===== src/rtl/regfile_wb_arbiter.sv =====
`default_nettype none
// ============================================================================
// Module      : regfile_wb_arbiter
// Description : Register-file write-back arbiter (ALU vs LSU) with load-data
//               formatting, r0 suppression and a pending-write scoreboard.
//               Optional macro WB_FORWARD_EN adds a combinational forward port.
// Revision    : 1.0 - initial release
// ============================================================================
module regfile_wb_arbiter #(
    parameter int DATA_W     = 64,
    parameter int ADDR_W     = 5,
    parameter int STARVE_MAX = 3
) (
    input  logic              clk,
    input  logic              rst,
    input  logic              alu_valid,
    output logic              alu_ready,
    input  logic [ADDR_W-1:0] alu_rd,
    input  logic [DATA_W-1:0] alu_data,
    input  logic              lsu_valid,
    output logic              lsu_ready,
    input  logic [ADDR_W-1:0] lsu_rd,
    input  logic [DATA_W-1:0] lsu_data,
    input  logic [5:0]        lsu_opcode,
    input  logic              iss_valid,
    input  logic [ADDR_W-1:0] iss_rd,
    output logic              rf_we,
    output logic [ADDR_W-1:0] rf_waddr,
    output logic [DATA_W-1:0] rf_wdata,
`ifdef WB_FORWARD_EN
    output logic              fwd_valid,
    output logic [ADDR_W-1:0] fwd_addr,
    output logic [DATA_W-1:0] fwd_data,
`endif
    output logic [31:0]       busy_mask
);

    localparam int CNT_W = (STARVE_MAX < 1) ? 1 : $clog2(STARVE_MAX + 1);

    localparam logic [5:0] OP_LBU = 6'd34;
    localparam logic [5:0] OP_LHU = 6'd40;
    localparam logic [5:0] OP_LH  = 6'd42;
    localparam logic [5:0] OP_LWU = 6'd32;

    logic [CNT_W-1:0]  starve_cnt;
    logic              starve_hit;
    logic              alu_gnt;
    logic              lsu_gnt;
    logic              any_gnt;
    logic [ADDR_W-1:0] win_rd;
    logic [DATA_W-1:0] win_data;
    logic              win_we;
    logic [DATA_W-1:0] lsu_fmt;
    logic [31:0]       set_vec;
    logic [31:0]       clr_vec;
    logic [31:0]       busy_next;

    always_comb begin
        lsu_fmt = lsu_data;
        case (lsu_opcode)
            OP_LBU:  lsu_fmt = {{(DATA_W-8){1'b0}}, lsu_data[7:0]};
            OP_LHU:  lsu_fmt = {{(DATA_W-16){1'b0}}, lsu_data[15:0]};
            OP_LH:   lsu_fmt = {{(DATA_W-16){lsu_data[15]}}, lsu_data[15:0]};
            OP_LWU:  lsu_fmt = {{(DATA_W-32){1'b0}}, lsu_data[31:0]};
            default: lsu_fmt = lsu_data;
        endcase
    end

    // LSU has priority unless the ALU has been denied STARVE_MAX times in a row.
    assign starve_hit = (starve_cnt == CNT_W'(STARVE_MAX));
    assign alu_gnt    = !rst && alu_valid && (!lsu_valid || starve_hit);
    assign lsu_gnt    = !rst && lsu_valid && !alu_gnt;
    assign any_gnt    = alu_gnt || lsu_gnt;
    assign alu_ready  = alu_gnt;
    assign lsu_ready  = lsu_gnt;

    assign win_rd   = alu_gnt ? alu_rd : lsu_rd;
    assign win_data = alu_gnt ? alu_data : lsu_fmt;
    assign win_we   = any_gnt && (win_rd != '0);

`ifdef WB_FORWARD_EN
    assign fwd_valid = win_we;
    assign fwd_addr  = win_rd;
    assign fwd_data  = win_data;
`endif

    // A new issue to the same register outranks the retiring write.
    assign set_vec   = (iss_valid && (iss_rd != '0)) ? (32'd1 << iss_rd) : 32'd0;
    assign clr_vec   = rf_we ? (32'd1 << rf_waddr) : 32'd0;
    assign busy_next = ((busy_mask & ~clr_vec) | set_vec) & ~32'd1;

    always_ff @(posedge clk) begin
        if (rst) begin
            starve_cnt <= '0;
            rf_we      <= 1'b0;
            rf_waddr   <= '0;
            rf_wdata   <= '0;
            busy_mask  <= '0;
        end else begin
            if (!alu_valid || alu_gnt) begin
                starve_cnt <= '0;
            end else if (!starve_hit) begin
                starve_cnt <= starve_cnt + CNT_W'(1);
            end
            rf_we <= win_we;
            if (any_gnt) begin
                rf_waddr <= win_rd;
                rf_wdata <= win_data;
            end
            busy_mask <= busy_next;
        end
    end

endmodule
`default_nettype wire


===== config.mk =====
export PLATFORM = ihp-sg13g2
export DESIGN_NAME = regfile_wb_arbiter
export DESIGN_NICKNAME = d
export VERILOG_FILES = /design/src/rtl/regfile_wb_arbiter.sv
export SDC_FILE = /design/constraint.sdc
export NUM_CORES = 1
export LEC_CHECK = 0
export BUFFER_PORTS_ARGS = -buffer_cell sg13g2_buf_1
export CAP_MARGIN = 20
export CORE_MARGIN = 35
export CORE_UTILIZATION = 50
export CTS_BUF_LIST = sg13g2_buf_4 sg13g2_buf_8 sg13g2_buf_16
export DETAILED_ROUTE_END_ITERATION = 10
export PLACE_DENSITY = 0.81
export SYNTH_ARGS = -nofsm -noshare
export SYNTH_HDL_FRONTEND = slang
export SYNTH_SLANG_ARGS = --single-unit

===== constraint.sdc =====
create_clock -name clk -period 1.05 [get_ports clk]
set_input_delay 0.21 -clock clk [delete_from_list [all_inputs] [get_ports clk]]
set_output_delay 0.21 -clock clk [all_outputs]
set_load 0.02 [all_outputs]

===== ihp-sg13g2_excerpts/config.mk =====
# From ihp-sg13g2/config.mk (excerpt)
# The design's config.mk overrides what is set with ?=.
export DONT_USE_CELLS += \
sg13g2_lgcp_1 \
sg13g2_sighold \
sg13g2_slgcp_1 \
sg13g2_dfrbp_2
export IO_PLACER_V ?= Metal2
export IO_PLACER_H ?= Metal3
export MIN_ROUTING_LAYER    ?= Metal2
export MAX_ROUTING_LAYER    ?= Metal5

===== ihp-sg13g2_excerpts/tech.lef =====
# From ihp-sg13g2/lef/sg13g2_tech.lef (excerpt)
LAYER Metal2
  TYPE ROUTING ;
  DIRECTION VERTICAL ;
  PITCH 0.48 ;
  WIDTH 0.20 ;
END Metal2
LAYER Metal3
  TYPE ROUTING ;
  DIRECTION HORIZONTAL ;
  PITCH 0.42 ;
  WIDTH 0.20 ;
END Metal3
LAYER Metal4
  TYPE ROUTING ;
  DIRECTION VERTICAL ;
  PITCH 0.48 ;
  WIDTH 0.20 ;
END Metal4
LAYER Metal5
  TYPE ROUTING ;
  DIRECTION HORIZONTAL ;
  PITCH 0.42 ;
  WIDTH 0.20 ;
END Metal5
# From ihp-sg13g2/lef/sg13g2_stdcell.lef (excerpt)
SITE CoreSite
  CLASS CORE ;
  SIZE 0.48 BY 3.78 ;
END CoreSite

===== ihp-sg13g2_excerpts/setRC.tcl =====
# From ihp-sg13g2/setRC.tcl (excerpt)
# kohm/um and pF/um, for estimates until the routed wires are extracted.
set_layer_rc -layer Metal2 -resistance 2.53519E-03 -capacitance 1.69121E-04
set_layer_rc -layer Metal3 -resistance 1.54329E-03 -capacitance 1.82832E-04
set_layer_rc -layer Metal4 -resistance 6.31424E-04 -capacitance 1.66454E-04
set_layer_rc -layer Metal5 -resistance 6.84051E-04 -capacitance 8.57431E-05
set_wire_rc -signal -resistance 2.07259E-03 -capacitance 1.73072E-04
set_wire_rc -clock -resistance 2.48603E-03 -capacitance 1.44812E-04

===== ihp-sg13g2_excerpts/cells.lib =====
/* Excerpt of the cell library that the flow read, with its values unchanged. Cells: for some kinds
   of gate, the type with the most total area after synthesis (run 1). It also covers part of the
   worst setup path after layout (run 1). Some of that path's arcs have their delay table, with only
   the index points near the path's slews and loads. Of an arc's conditions, only those that set its
   delay on the path are kept. Everything else is left out. */
/* ihp-sg13g2/lib/sg13g2_stdcell_typ_1p20V_25C.lib */
library (sg13g2_stdcell_typ_1p20V_25C) {
  delay_model : table_lookup;
  capacitive_load_unit (1,pf);
  leakage_power_unit : "1pW";
  time_unit : "1ns";
  voltage_unit : "1V";
  input_threshold_pct_fall : 50;
  input_threshold_pct_rise : 50;
  nom_temperature : 25;
  nom_voltage : 1.2;
  output_threshold_pct_fall : 50;
  output_threshold_pct_rise : 50;
  slew_lower_threshold_pct_fall : 20;
  slew_lower_threshold_pct_rise : 20;
  slew_upper_threshold_pct_fall : 80;
  slew_upper_threshold_pct_rise : 80;
  operating_conditions (sg13g2_stdcell_typ_1p20V_25C) {
    process : 1;
    temperature : 25;
    voltage : 1.2;
  }
  lu_table_template (TIMING_DELAY_7x7ds1) {
    variable_1 : input_net_transition;
    variable_2 : total_output_net_capacitance;
  }
  cell (sg13g2_a21o_2) {
    area : 14.5152;
    pin (X) {
      direction : "output";
      function : "((A1*A2)+B1)";
      max_capacitance : 0.6;
      timing () {
        related_pin : "A1";
        timing_sense : positive_unate;
        timing_type : combinational;
        when : "!B1";
        cell_rise (TIMING_DELAY_7x7ds1) {
          index_1 ("0.0186, 0.0966");
          index_2 ("0.001, 0.0468");
          values ( \
            "0.086373, 0.163742", \
            "0.124011, 0.201969" \
          );
        }
      }
    }
    pin (A1) {
      direction : "input";
      capacitance : 0.00289873;
    }
    pin (A2) {
      direction : "input";
      capacitance : 0.00289238;
    }
    pin (B1) {
      direction : "input";
      capacitance : 0.00274853;
    }
  }
  cell (sg13g2_a221oi_1) {
    area : 14.5152;
    cell_leakage_power : 157.856;
    pin (Y) {
      direction : "output";
      function : "!((A1*A2)+(B1*B2)+C1)";
      max_capacitance : 0.3;
    }
    pin (A1) {
      direction : "input";
      capacitance : 0.00296655;
    }
    pin (A2) {
      direction : "input";
      capacitance : 0.00300247;
    }
    pin (B1) {
      direction : "input";
      capacitance : 0.00292453;
    }
    pin (B2) {
      direction : "input";
      capacitance : 0.00302059;
    }
    pin (C1) {
      direction : "input";
      capacitance : 0.0028559;
    }
  }
  cell (sg13g2_buf_2) {
    area : 9.072;
    pin (X) {
      direction : "output";
      function : "A";
      max_capacitance : 0.6;
      timing () {
        related_pin : "A";
        timing_sense : positive_unate;
        timing_type : combinational;
        cell_rise (TIMING_DELAY_7x7ds1) {
          index_1 ("0.0186, 0.0966, 0.174");
          index_2 ("0.001, 0.0468");
          values ( \
            "0.0560683, 0.126202", \
            "0.0935084, 0.164723", \
            "0.117733, 0.190429" \
          );
        }
      }
    }
    pin (A) {
      direction : "input";
      capacitance : 0.00261926;
    }
  }
  cell (sg13g2_dfrbpq_1) {
    area : 48.9888;
    cell_leakage_power : 510.516;
    pin (Q) {
      direction : "output";
      function : "IQ";
      max_capacitance : 0.3;
      timing () {
        related_pin : "CLK";
        timing_sense : non_unate;
        timing_type : rising_edge;
        cell_fall (TIMING_DELAY_7x7ds1) {
          index_1 ("0.0186, 0.0966");
          index_2 ("0.001, 0.0234");
          values ( \
            "0.154285, 0.209118", \
            "0.191894, 0.246853" \
          );
        }
      }
    }
    pin (CLK) {
      direction : "input";
      capacitance : 0.00276968;
    }
    pin (D) {
      direction : "input";
      capacitance : 0.00141962;
    }
    pin (RESET_B) {
      direction : "input";
      capacitance : 0.00508666;
    }
    ff (IQ,IQN) {
      clear : "RESET_B'";
      clocked_on : "CLK";
      next_state : "D";
    }
  }
  cell (sg13g2_inv_8) {
    area : 18.144;
    pin (Y) {
      direction : "output";
      function : "!(A)";
      max_capacitance : 2.4;
      timing () {
        related_pin : "A";
        timing_sense : negative_unate;
        timing_type : combinational;
        cell_fall (TIMING_DELAY_7x7ds1) {
          index_1 ("0.0186, 0.0966");
          index_2 ("0.001, 0.1872");
          values ( \
            "0.0159371, 0.0723144", \
            "0.0310848, 0.117886" \
          );
        }
      }
    }
    pin (A) {
      direction : "input";
      capacitance : 0.0224507;
    }
  }
  cell (sg13g2_nand2_1) {
    area : 7.2576;
    pin (Y) {
      direction : "output";
      function : "!(A*B)";
      max_capacitance : 0.3;
      timing () {
        related_pin : "B";
        timing_sense : negative_unate;
        timing_type : combinational;
        cell_rise (TIMING_DELAY_7x7ds1) {
          index_1 ("0.0186, 0.0966");
          index_2 ("0.001, 0.0234");
          values ( \
            "0.0264791, 0.090237", \
            "0.0522366, 0.133473" \
          );
        }
      }
    }
    pin (A) {
      direction : "input";
      capacitance : 0.00288593;
    }
    pin (B) {
      direction : "input";
      capacitance : 0.00297812;
    }
  }
  cell (sg13g2_o21ai_1) {
    area : 9.072;
    cell_leakage_power : 126.64;
    pin (Y) {
      direction : "output";
      function : "!((A1+A2)*B1)";
      max_capacitance : 0.3;
    }
    pin (A1) {
      direction : "input";
      capacitance : 0.00337155;
    }
    pin (A2) {
      direction : "input";
      capacitance : 0.0033406;
    }
    pin (B1) {
      direction : "input";
      capacitance : 0.00320963;
    }
  }
}

== Use of the excerpt's cells after synthesis (run 1) ==
Instances and area
  dfrbpq_1: number 103, area of all instances 5045.8 µm²
  o21ai_1: number 114, area of all instances 1034.2 µm²
  a221oi_1: number 56, area of all instances 812.9 µm²
  nand2_1: number 58, area of all instances 420.9 µm²
  buf_2: number 29, area of all instances 263.1 µm²
  types not in the excerpt (26): number 254, area of all instances 2452.2 µm²
  total: number 614, area of all instances 10029.1 µm²

== Cell delays on the worst setup path of the routed design (run 1) ==
Loads are pin plus wire capacitance. Wire resistance can move a delay away from a plain table lookup.
Start of the path
  kind: reg2out
  clock arrival at the launching flip-flop: 0.2922 ns
Arc by arc
  dfrbpq_1: pins CLK to Q, edge in and out rise to fall, input wire delay 0.0000 ns, input slew 0.0304 ns, fanout 2, output load 0.0081 pF, arc delay 0.1772 ns
  nand2_1: pins B to Y, edge in and out fall to rise, input wire delay 0.0001 ns, input slew 0.0337 ns, fanout 1, output load 0.0039 pF, arc delay 0.0401 ns
  a21o_2: pins A1 to X, edge in and out rise to rise, input wire delay 0.0000 ns, input slew 0.0314 ns, fanout 2, output load 0.0305 pF, arc delay 0.1422 ns
  inv_8: pins A to Y, edge in and out rise to fall, input wire delay 0.0005 ns, input slew 0.0769 ns, fanout 4, output load 0.0310 pF, arc delay 0.0399 ns
  nor3_2: pins C to Y, edge in and out fall to rise, input wire delay 0.0002 ns, input slew 0.0267 ns, fanout 1, output load 0.0095 pF, arc delay 0.0871 ns
  buf_2: pins A to X, edge in and out rise to rise, input wire delay 0.0002 ns, input slew 0.0962 ns, fanout 1, output load 0.0262 pF, arc delay 0.1322 ns
End of the path
  arrival: 0.9123 ns
  required time: 0.8400 ns
  slack: -0.0723 ns

==> impl_metrics.py, run 1 <==
metrics = {
    "route": {
        "routedWlPerCell_microns": 30.3,
        "dr.pass1.iters": 5,
        "drt-metal2-wl_microns": 16700,
        "vias_per_cell": 5.73,
        "post-route-drc-count": 0,
        "drt_iter0_drc": 471,
        "ant_nets": 0,
        "wl_metal4_microns": 1620,
        "drt_wl_total_microns": 32000,
        "dr_wl_metal3_microns": 13500,
        "vias": 6045,
    },
    "worst_setup_path": {
        "crit_family": "flip-flops",
        "cp.required_ns": 0.84,
        "cp_max_fo": 4,
        "reg2reg_slack_ns": -0.06,
        "startpoint_type": "register",
        "max_stage_delay_ns": 0.18,
        "crit_slowest_cell": "dfrbpq_1",
        "cp-end-kind": "primary output",
        "arrival_ns": 0.91,
        "cp_num_buf_inv": 2,
        "worstSetupPathType": "reg -> out",
        "path_cells": "nand2_1 > a21o_2 > inv_8 > nor3_2 > buf_2",
    },
    "global_route": {
        "grt_pass1_wl_microns": 45500,
        "antenna_found_initial": 0,
        "grt_max_degree": 17,
        "grt_pass1_vias": 5905,
        "gr-total-overflow": 0,
        "track_usage": 0.0918,
    },
    "timing": {
        "fmax_ghz": 0.891,
        "drv_fanout": 1,
        "finalHoldViolCount": 0,
        "slew_violations": 0,
        "clock_skew_ns": 0.00466,
        "finalSetupViolCount": 30,
        "worstMarginPinSlew_ns": 0.300,
        "post-route-period-util": 1.07,
        "min_period_ns": 1.12,
        "setup_slack_ns": -0.0723,
        "relSlewSlack": 0.880,
        "rsz0062_at_grt": "yes",
    },
    "status": {
        "outcome": "finished, violations left",
        "failed_checks": "fanout limit, setup timing",
    },
    "worst_hold_path": {
        "hold_path_class": "in -> reg",
    },
    "final_layout": {
        "syn_to_final_growth_pct": 43.8,
        "utilization": 0.751,
        "fin_nets": 1202,
        "drive_above_1_share": 0.102,
        "diodes": 0,
    },
    "job": {
        "maxCapViolCount": 0,
    },
    "floorplan": {
        "num_io_pins": 258,
        "core_area_sq_mm": 0.0192,
        "die_area_sq_mm": 0.0448,
        "die_y_microns": 212,
        "nWellTaps": 0,
        "start_util": 0.522,
        "die_x_microns": 212,
        "placementRows": 36,
    },
    "clock_network": {
        "h-tree-depth": 4,
        "cts_buffers": 17,
        "cts_max_path_buffers": 2,
        "clkTransAtPathRegs_ns": 0.03,
        "cts_sinks": 103,
        "tritoncts": "built",
        "cts_root_buffer": "buf_8",
        "clock_latency_ns": 0.30,
    },
    "pwr": {
        "p_leak_nw": 393,
        "power.density_mw_per_mm2": 714,
        "peakVddDrop_mv": 64.6,
        "fin_total_pwr_mw": 10.3,
    },
    "yosys": {
        "ys_seq_elements": 103,
        "syn-instance-count": 614,
        "yosysSeqAreaShare": 0.503,
        "synth_warnings": 1,
        "syn_area_sq_mm": 0.0100,
        "syn_avg_cell_area_sq_um": 16.3,
        "ys_types": 31,
    },
    "placement": {
        "place.gp.congestion": 0.611,
        "place_hpwl_microns": 27300,
        "portBuffers": 256,
    },
}
==> per-layer routing <==
layer | part of all wire | vias up | global-route usage
Metal5 | 0.0030 | - | 0
Metal2 | 0.52 | 2675 | 0.236
Metal3 | 0.42 | 286 | 0.140
Metal4 | 0.051 | 4 | 0.00115
Metal1 | - | 3080 | -
==> cell families after synthesis <==
| kind of cell | count (synthesis) | synth area share |
|---|---|---|
| AOI/OAI and AO/OA | 222 | 0.236 |
| and+or+nand+nor | 171 | 0.146 |
| DFF | 103 | 0.503 |
| buffers and inverters | 100 | 0.0852 |
| muxes | 15 | 0.0271 |
| other | 2 | 0.00145 |
| xor gates and xnor gates | 1 | 0.00145 |
==> synth_stat cells (all sizes together) <==
cell,count,area [sq um]
buf,64,653
inv,36,201
nor4,1,21.8
nand2,59,432
mux2,15,272
tielo,1,7.26
or4,1,14.5
and3,1,12.7
nand2b,4,36.3
nand4,12,131
a21oi,27,245
a22oi,24,260
nor2,34,247
o21ai,114,1030
a21o,1,12.7
a221oi,56,813
or2,2,18.1
nor2b,15,147
dfrbpq,103,5050
xnor2,1,14.5
nor3,8,94.3
and2,4,36.3
tiehi,1,7.26
nand3,30,272
==> worst paths after layout <==
| check | to | start | cells after the start |
|---|---|---|---|
| worst min-delay path | rf_wdata[11]$_SDFFE_PP0P_ | lsu_data[11] | 3 |
| worst max register to register | rf_wdata[16]$_SDFFE_PP0P_ | starve_cnt[0]$_SDFFE_PP0N_ | 9 |
| worst max-delay path | lsu_ready | starve_cnt[0]$_SDFFE_PP0N_ | 5 |
| worst min register to register | rf_wdata[18]$_SDFFE_PP0P_ | rf_wdata[18]$_SDFFE_PP0P_ | 2 |
==> worst register-to-register path, stage by stage (launching register included) <==
cell and delay [ns]:
dfrbpq_1 0.18, nand2_1 0.06, a21o_2 0.17, buf_4 0.10, buf_8 0.08, buf_8 0.08
buf_8 0.08, buf_1 0.08, o21ai_1 0.10, o21ai_1 0.06
==> flip-flops by register name, summed over array words and instances, names as in the netlist <==
name,count
rf_wdata,64
rf_waddr,5
busy_mask,31
rf_we,1
starve_cnt,2
==> metrics by stage <==
stage	setup TNS [ns]	setup WS, ns	instances	hold slack (ns)	cell area, sq um
after floorplan	0	0.0374	716	0.253	10800
after global placement	-6.65	-0.118	1025	0.271	13400
after detailed placement	-8.64	-0.142	1025	0.275	13400
after CTS	-2.25	-0.0973	1055	0.0683	14300
after global routing	-2.99	-0.126	1055	0.0761	14400
final	-0.934	-0.0723	1055	0.0964	14400
==> final cells by class <==
class	instances	area (sq um)
clock buffers	17	749
clock inverters	9	49.0
fillers	884	4780
inverters	36	209
multi-input cells	409	4170
flip-flops and latches	103	5050
tie cells	104	755
repair buffers	377	3440
==> cell usage in the layout, fill, tap and decap left out, types with 2 or more instances in the layout <==
cell type | synthesis | routed
tiehi | 1 | 103
buf_2 | 29 | 31
nand2b_1 | 4 | 4
buf_1 | 25 | 307
o21ai_1 | 114 | 114
nand3_1 | 30 | 30
a21oi_2 | 0 | 5
a221oi_1 | 56 | 56
or2_1 | 2 | 2
inv_1 | 35 | 44
a21oi_1 | 27 | 22
buf_16 | 0 | 20
a22oi_1 | 24 | 24
dfrbpq_1 | 103 | 101
nand4_1 | 12 | 12
nor3_1 | 5 | 2
and2_1 | 4 | 4
nand2_1 | 58 | 58
nor2b_1 | 12 | 11
nor2b_2 | 3 | 4
nor3_2 | 3 | 6
nor2_1 | 34 | 34
buf_4 | 3 | 8
buf_8 | 7 | 28
mux2_1 | 15 | 15
dfrbpq_2 | 0 | 2
==> where the power goes <==
part,internal (mW),switching [mW],total [mW]
sequential,5.57,0.0807,5.65
clock,2.31,1.14,3.45
combinational,0.485,0.705,1.19
total,8.36,1.93,10.3
==> what timing repair did <==
item,4_1_cts,5_1_grt
endpoints found under the hold margin,0,0
resized for setup,20,19
cloned,0,0
hold buffers,0,0
setup buffers,4,1
endpoints found under the setup margin,13,69
pin swaps,2,8
Power figures use the tool's default switching activity.
==> inputs of run 2 (changes only) <==
Settings changed: CORE_ASPECT_RATIO set to 1.4, SETUP_SLACK_MARGIN set to 0.4.
==> run 2 against run 1 <==
Net effect:
- the flow still finishes with violations (fanout limit, setup timing)
- fmax fell by 12%
- non-clock buffer count up 171
- global-route usage increased by 3.7 points
- hold slack better by 0.0045 ns
- sequential share of layout area shrank 6.9 points
- critical path type is now reg -> reg
- largest cell class is now buffers
- highest routed layer unchanged
==> impl_metrics.py, run 2 (synthesis gave the netlist of run 1 again) <==
metrics = {
    "status": {
        "outcome": "finished, violations left",
        "failed_checks": "fanout limit, setup timing",
    },
    "timing": {
        "relSlewSlack": 0.867,
        "slew_violations": 0,
        "finalSetupViolCount": 67,
        "rsz0062_at_grt": "yes",
        "setup_slack_ns": -0.223,
        "worstMarginPinSlew_ns": 0.334,
        "fmax_ghz": 0.786,
        "drv_fanout": 1,
        "clock_skew_ns": 0.00517,
        "post-route-period-util": 1.21,
        "finalHoldViolCount": 0,
        "whs_ns": 0.101,
        "min_period_ns": 1.27,
    },
    "worst_setup_path": {
        "cp_max_fo": 5,
        "cp.required_ns": 1.21,
        "startpoint_type": "register",
        "max_stage_delay_ns": 0.19,
        "crit_slowest_cell": "dfrbpq_2",
        "crit_family": "compound AO/OA/AOI/OAI gates",
        "reg2reg_slack_ns": -0.22,
        "path_cells": "nand2_2 > a21o_2 > buf_8 > buf_2 > buf_16 > buf_2 > buf_4 > o21ai_1 > o21ai_1",
        "worstSetupPathType": "reg -> reg",
        "cp-end-kind": "register",
        "cp_num_buf_inv": 5,
        "arrival_ns": 1.43,
    },
    "route": {
        "drt_wl_total_microns": 56500,
        "routedWlPerCell_microns": 45.9,
        "post-route-drc-count": 0,
        "vias_per_cell": 7.29,
        "dr.pass1.iters": 5,
        "ant_nets": 0,
        "vias": 8979,
        "drt_iter0_drc": 1266,
    },
    "floorplan": {
        "die_x_microns": 190,
        "start_util": 0.516,
        "die_y_microns": 238,
        "core_area_sq_mm": 0.0194,
        "placementRows": 43,
        "nWellTaps": 0,
        "num_io_pins": 258,
        "die_area_sq_mm": 0.0451,
    },
    "clock_network": {
        "tritoncts": "built",
        "cts_max_path_buffers": 2,
        "clkTransAtPathRegs_ns": 0.03,
        "cts_root_buffer": "buf_8",
        "cts_buffers": 17,
        "holdBufCountCts": 0,
        "clock_latency_ns": 0.30,
        "h-tree-depth": 4,
        "cts_sinks": 103,
    },
    "global_route": {
        "grt_pass1_vias": 7302,
        "metal2_usage": 0.340,
        "grt_pass1_wl_microns": 63200,
        "grtUsagemetal3": 0.174,
        "top_usage_layer": "Metal2",
        "antenna_found_initial": 0,
        "gr-usage-metal4": 0.0258,
        "grt_max_degree": 17,
        "track_usage": 0.129,
        "gr-total-overflow": 0,
    },
    "final_layout": {
        "fin_nets": 1373,
        "drive_above_1_share": 0.313,
        "reg_top3": "rf_wdata x64, busy_mask x31, rf_waddr x5",
        "fill_cells": 284,
        "finalInstanceArea_sq_mm": 0.0186,
        "final_cell_mix": "333 x buf_1, 141 x buf_8, 114 x o21ai_1",
        "largest-register": "rf_wdata",
        "syn_to_final_growth_pct": 85.6,
        "largest_register_ffs": 64,
        "diodes": 0,
        "mostFrequentLayoutCell": "buf_1",
    },
    "pwr": {
        "p_leak_nw": 333,
        "power.density_mw_per_mm2": 626,
        "peakVddDrop_mv": 10.8,
    },
    "job": {
        "maxCapViolCount": 0,
    },
    "placement": {
        "place.gp.congestion": 0.613,
        "place_hpwl_microns": 28000,
        "post_dp_cell_area_sq_mm": 0.0135,
        "portBuffers": 256,
    },
    "worst_hold_path": {
        "hold_path_class": "in -> reg",
    },
}
run 2: cell types whose count changed in the layout (fill, tap and decap cells not counted), moves of 17 or more:
cell,delta
buf_16,+17
buf_8,+113
buf_1,+26
dfrbpq_1,-101
dfrbpq_2,+101
run 2: power breakdown:
group	total (mW)	switching, mW	internal, mW
sequential	5.79	0.153	5.64
clock	3.70	1.38	2.33
combinational	2.16	1.05	1.10
run 2: repair_timing:
item                                    4_1_cts  5_1_grt
setup buffers                                95       78
pin swaps                                    68       54
endpoints found under the setup margin      206      206
gates resized for setup                     393       56
gates cloned                                  0        0
run 2: routing by layer:
metal | wire length [microns] | share of wire | vias up
Metal5 | 252 | 0.0045 | -
Metal4 | 11200 | 0.20 | 59
Metal3 | 20400 | 0.36 | 1211
Metal2 | 24700 | 0.44 | 4280
Metal1 | - | - | 3429
run 2: layout make-up:
| cell class | count | area [sq um] | area share |
|---|---|---|---|
| multi-input combinational | 409 | 4300 | 0.231 |
| sequential | 103 | 5230 | 0.281 |
| timing repair buffer | 548 | 7270 | 0.391 |
| clock inverter | 15 | 81.6 | 0.00439 |
| inverter | 36 | 225 | 0.0121 |
| clock buffer | 17 | 749 | 0.0403 |
| tie | 104 | 755 | 0.0405 |
run 2: path summary, 6_finish.rpt:
check | startpoint | end | cells after the start
max reg2reg | starve_cnt[0]$_SDFFE_PP0N_ | rf_wdata[32]$_SDFFE_PP0P_ | 9
min | lsu_data[13] | rf_wdata[13]$_SDFFE_PP0P_ | 3
max | starve_cnt[0]$_SDFFE_PP0N_ | rf_wdata[32]$_SDFFE_PP0P_ | 9
min reg2reg | rf_wdata[63]$_SDFFE_PP0P_ | rf_wdata[63]$_SDFFE_PP0P_ | 2
run 2: worst register-to-register path: cells and delay by family (launching register included):
family / cells / stage delay (ns)
buf+inv: 5 / 0.44
simple gates: 1 / 0.06
flops: 1 / 0.19
compound gates: 3 / 0.45
run 2: metrics by stage:
stage | std cells | power, mW | setup slack, ns | setup TNS (ns) | util
global route | 1232 | 11.9 | -0.261 | -9.82 | 0.958
floorplan | 716 | 6.36 | 0.0764 | 0 | -
global placement | 1027 | 6.85 | -0.140 | -8.97 | 0.697
CTS | 1154 | 11.0 | -0.174 | -5.23 | 0.903
detailed placement | 1027 | 6.87 | -0.172 | -10.53 | 0.697
finish | 1232 | 11.7 | -0.223 | -6.73 | 0.958
==> inputs of run 3 (changes only) <==
Settings changed: GPL_TIMING_DRIVEN set to 0.
==> run 3 against run 2 <==
Net effect:
- the flow still finishes with violations (fanout limit, setup timing)
- via count down 15%
- first-iteration DRC count down 31%
- critical path depth fell by 1
- critical path type is now reg -> out
==> impl_metrics.py, run 3 (synthesis gave the netlist of run 1 again) <==
metrics = {
    "route": {
        "drt_iter0_drc": 876,
        "dr.pass1.iters": 7,
        "drt-metal2-wl_microns": 21600,
        "vias": 7596,
        "vias_per_cell": 6.71,
        "wl_metal4_microns": 6190,
        "drt_wl_total_microns": 45200,
        "dr_wl_metal3_microns": 17400,
        "post-route-drc-count": 0,
        "ant_nets": 0,
        "routedWlPerCell_microns": 40.0,
    },
    "timing": {
        "min_period_ns": 1.29,
        "rsz0062_at_grt": "yes",
        "finalHoldViolCount": 0,
        "slew_violations": 0,
        "relSlewSlack": 0.887,
        "drv_fanout": 1,
        "clock_skew_ns": 0.00598,
        "post-route-period-util": 1.23,
        "fmax_ghz": 0.777,
        "finalSetupViolCount": 73,
        "worstMarginPinSlew_ns": 0.283,
        "setup_slack_ns": -0.238,
    },
    "clock_network": {
        "clock_latency_ns": 0.30,
        "clkTransAtPathRegs_ns": 0.03,
        "cts_buffers": 17,
        "cts_root_buffer": "buf_8",
        "cts_max_path_buffers": 2,
        "h-tree-depth": 4,
        "tritoncts": "built",
        "cts_sinks": 103,
    },
    "worst_hold_path": {
        "hold_path_class": "in -> reg",
    },
    "placement": {
        "place_inst": 1021,
        "place.gp.congestion": 0.615,
        "place_hpwl_microns": 29600,
        "post_dp_cell_area_sq_mm": 0.0134,
        "portBuffers": 253,
    },
    "floorplan": {
        "die_x_microns": 190,
        "start_util": 0.516,
        "num_io_pins": 258,
        "die_area_sq_mm": 0.0451,
        "die_y_microns": 238,
        "nWellTaps": 0,
        "core_area_sq_mm": 0.0194,
        "placementRows": 43,
    },
    "worst_setup_path": {
        "worstSetupPathType": "reg -> out",
        "r2r_cells": 9,
        "cp-endpoint": "lsu_ready",
        "r2r-end": "rf_wdata[9]$_SDFFE_PP0P_",
        "cp.required_ns": 0.84,
        "startpoint_type": "register",
        "worstSetupStartpoint": "starve_cnt[0]$_SDFFE_PP0N_",
        "reg2reg_slack_ns": -0.23,
        "cp-end-kind": "primary output",
        "arrival_ns": 1.08,
        "reg2reg_from": "starve_cnt[0]$_SDFFE_PP0N_",
        "cp_max_fo": 3,
    },
    "global_route": {
        "grt_pass1_wl_microns": 52600,
        "grtUsagemetal3": 0.159,
        "metal2_usage": 0.277,
        "grt_max_degree": 17,
        "gr-usage-metal4": 0.0113,
        "grt_pass1_vias": 6358,
        "top_usage_layer": "Metal2",
        "track_usage": 0.108,
        "antenna_found_initial": 0,
        "gr-total-overflow": 0,
    },
    "pwr": {
        "peakVddDrop_mv": 16.1,
        "power.density_mw_per_mm2": 644,
        "p_leak_nw": 349,
        "fin_total_pwr_mw": 11.3,
    },
    "final_layout": {
        "instances_no_fill": 1132,
        "diodes": 0,
        "final_cell_mix": "253 x buf_1, 138 x buf_8, 114 x o21ai_1",
        "largest_register_ffs": 64,
        "fin_nets": 1273,
        "drive_above_1_share": 0.309,
        "fill_cells": 518,
        "syn_to_final_growth_pct": 74.3,
        "regArea_sq_mm": 0.00522,
        "mostFrequentLayoutCell": "buf_1",
        "finalInstanceArea_sq_mm": 0.0175,
        "multi_input_area_sq_mm": 0.00425,
        "reg_top3": "rf_wdata x64, busy_mask x31, rf_waddr x5",
        "largest-register": "rf_wdata",
    },
    "job": {
        "maxCapViolCount": 0,
    },
    "status": {
        "outcome": "finished, violations left",
        "failed_checks": "fanout limit, setup timing",
    },
}
run 3: changes by cell type in the layout (fill, tap and decap cells not counted), moves of 3 or more:
cell,delta
a21oi_2,-6
a21oi_1,+6
dfrbpq_1,+5
buf_8,-3
buf_16,-5
dfrbpq_2,-5
buf_4,-14
buf_1,-80
run 3: what timing repair did:
item,in CTS,in global routing
pin swaps,61,43
setup buffers,34,45
hold buffers,0,0
gates resized for setup,204,232
setup endpoints to repair,204,204
run 3: report_power, final:
group	switching, mW	internal, mW
combinational	0.889	0.986
clock	1.28	2.33
sequential	0.141	5.64
run 3: worst min-delay path by stage:
stage                                from                    endpoint  slack (ns)  depth (start not counted)
2_1_floorplan  starve_cnt[0]$_SDFFE_PP0N_  starve_cnt[0]$_SDFFE_PP0N_        0.25                          1
3_3_place_gp   starve_cnt[0]$_SDFFE_PP0N_  starve_cnt[0]$_SDFFE_PP0N_        0.27                          1
3_5_place_dp   starve_cnt[0]$_SDFFE_PP0N_  starve_cnt[0]$_SDFFE_PP0N_        0.27                          1
4_1_cts                      lsu_data[10]   rf_wdata[10]$_SDFFE_PP0P_        0.07                          3
5_1_grt                      lsu_data[12]   rf_wdata[12]$_SDFFE_PP0P_        0.09                          3
6_report                     lsu_data[12]   rf_wdata[12]$_SDFFE_PP0P_        0.09                          3
run 3: critical path, stage by stage, from the launching register on:
cell and delay (ns):
dfrbpq_2 0.18, nand2_2 0.03, a21o_1 0.12, buf_8 0.09
inv_8 0.03, buf_16 0.07, buf_16 0.07, nor3_2 0.06
buf_2 0.12
run 3: layout make-up:
cell class | instances | area share
tie cells | 104 | 0.0432
flip-flops and latches | 103 | 0.299
plain buffers | 64 | 0.0602
inverters | 36 | 0.0119
clock buffers | 17 | 0.0429
multi-input cells | 409 | 0.243
clock inverters | 15 | 0.00467
repair buffers | 384 | 0.295
run 3: metrics by stage:
step,TNS (ns),hold WS [ns],utilization,setup WS [ns]
after global placement,-7.63,0.266,0.671,-0.181
after CTS,-4.92,0.0716,0.810,-0.245
after detailed placement,-33.99,0.272,0.690,-0.545
after global routing,-11.68,0.0915,0.900,-0.297
final,-8.43,0.0889,0.900,-0.238
after floorplan,0,0.253,-,0.0764
run 3: routing by layer:
metal	vias to the layer above	share of wire
Metal1	3229	-
Metal2	3608	0.48
Metal3	751	0.38
Metal4	8	0.14
Metal5	-	0.00069
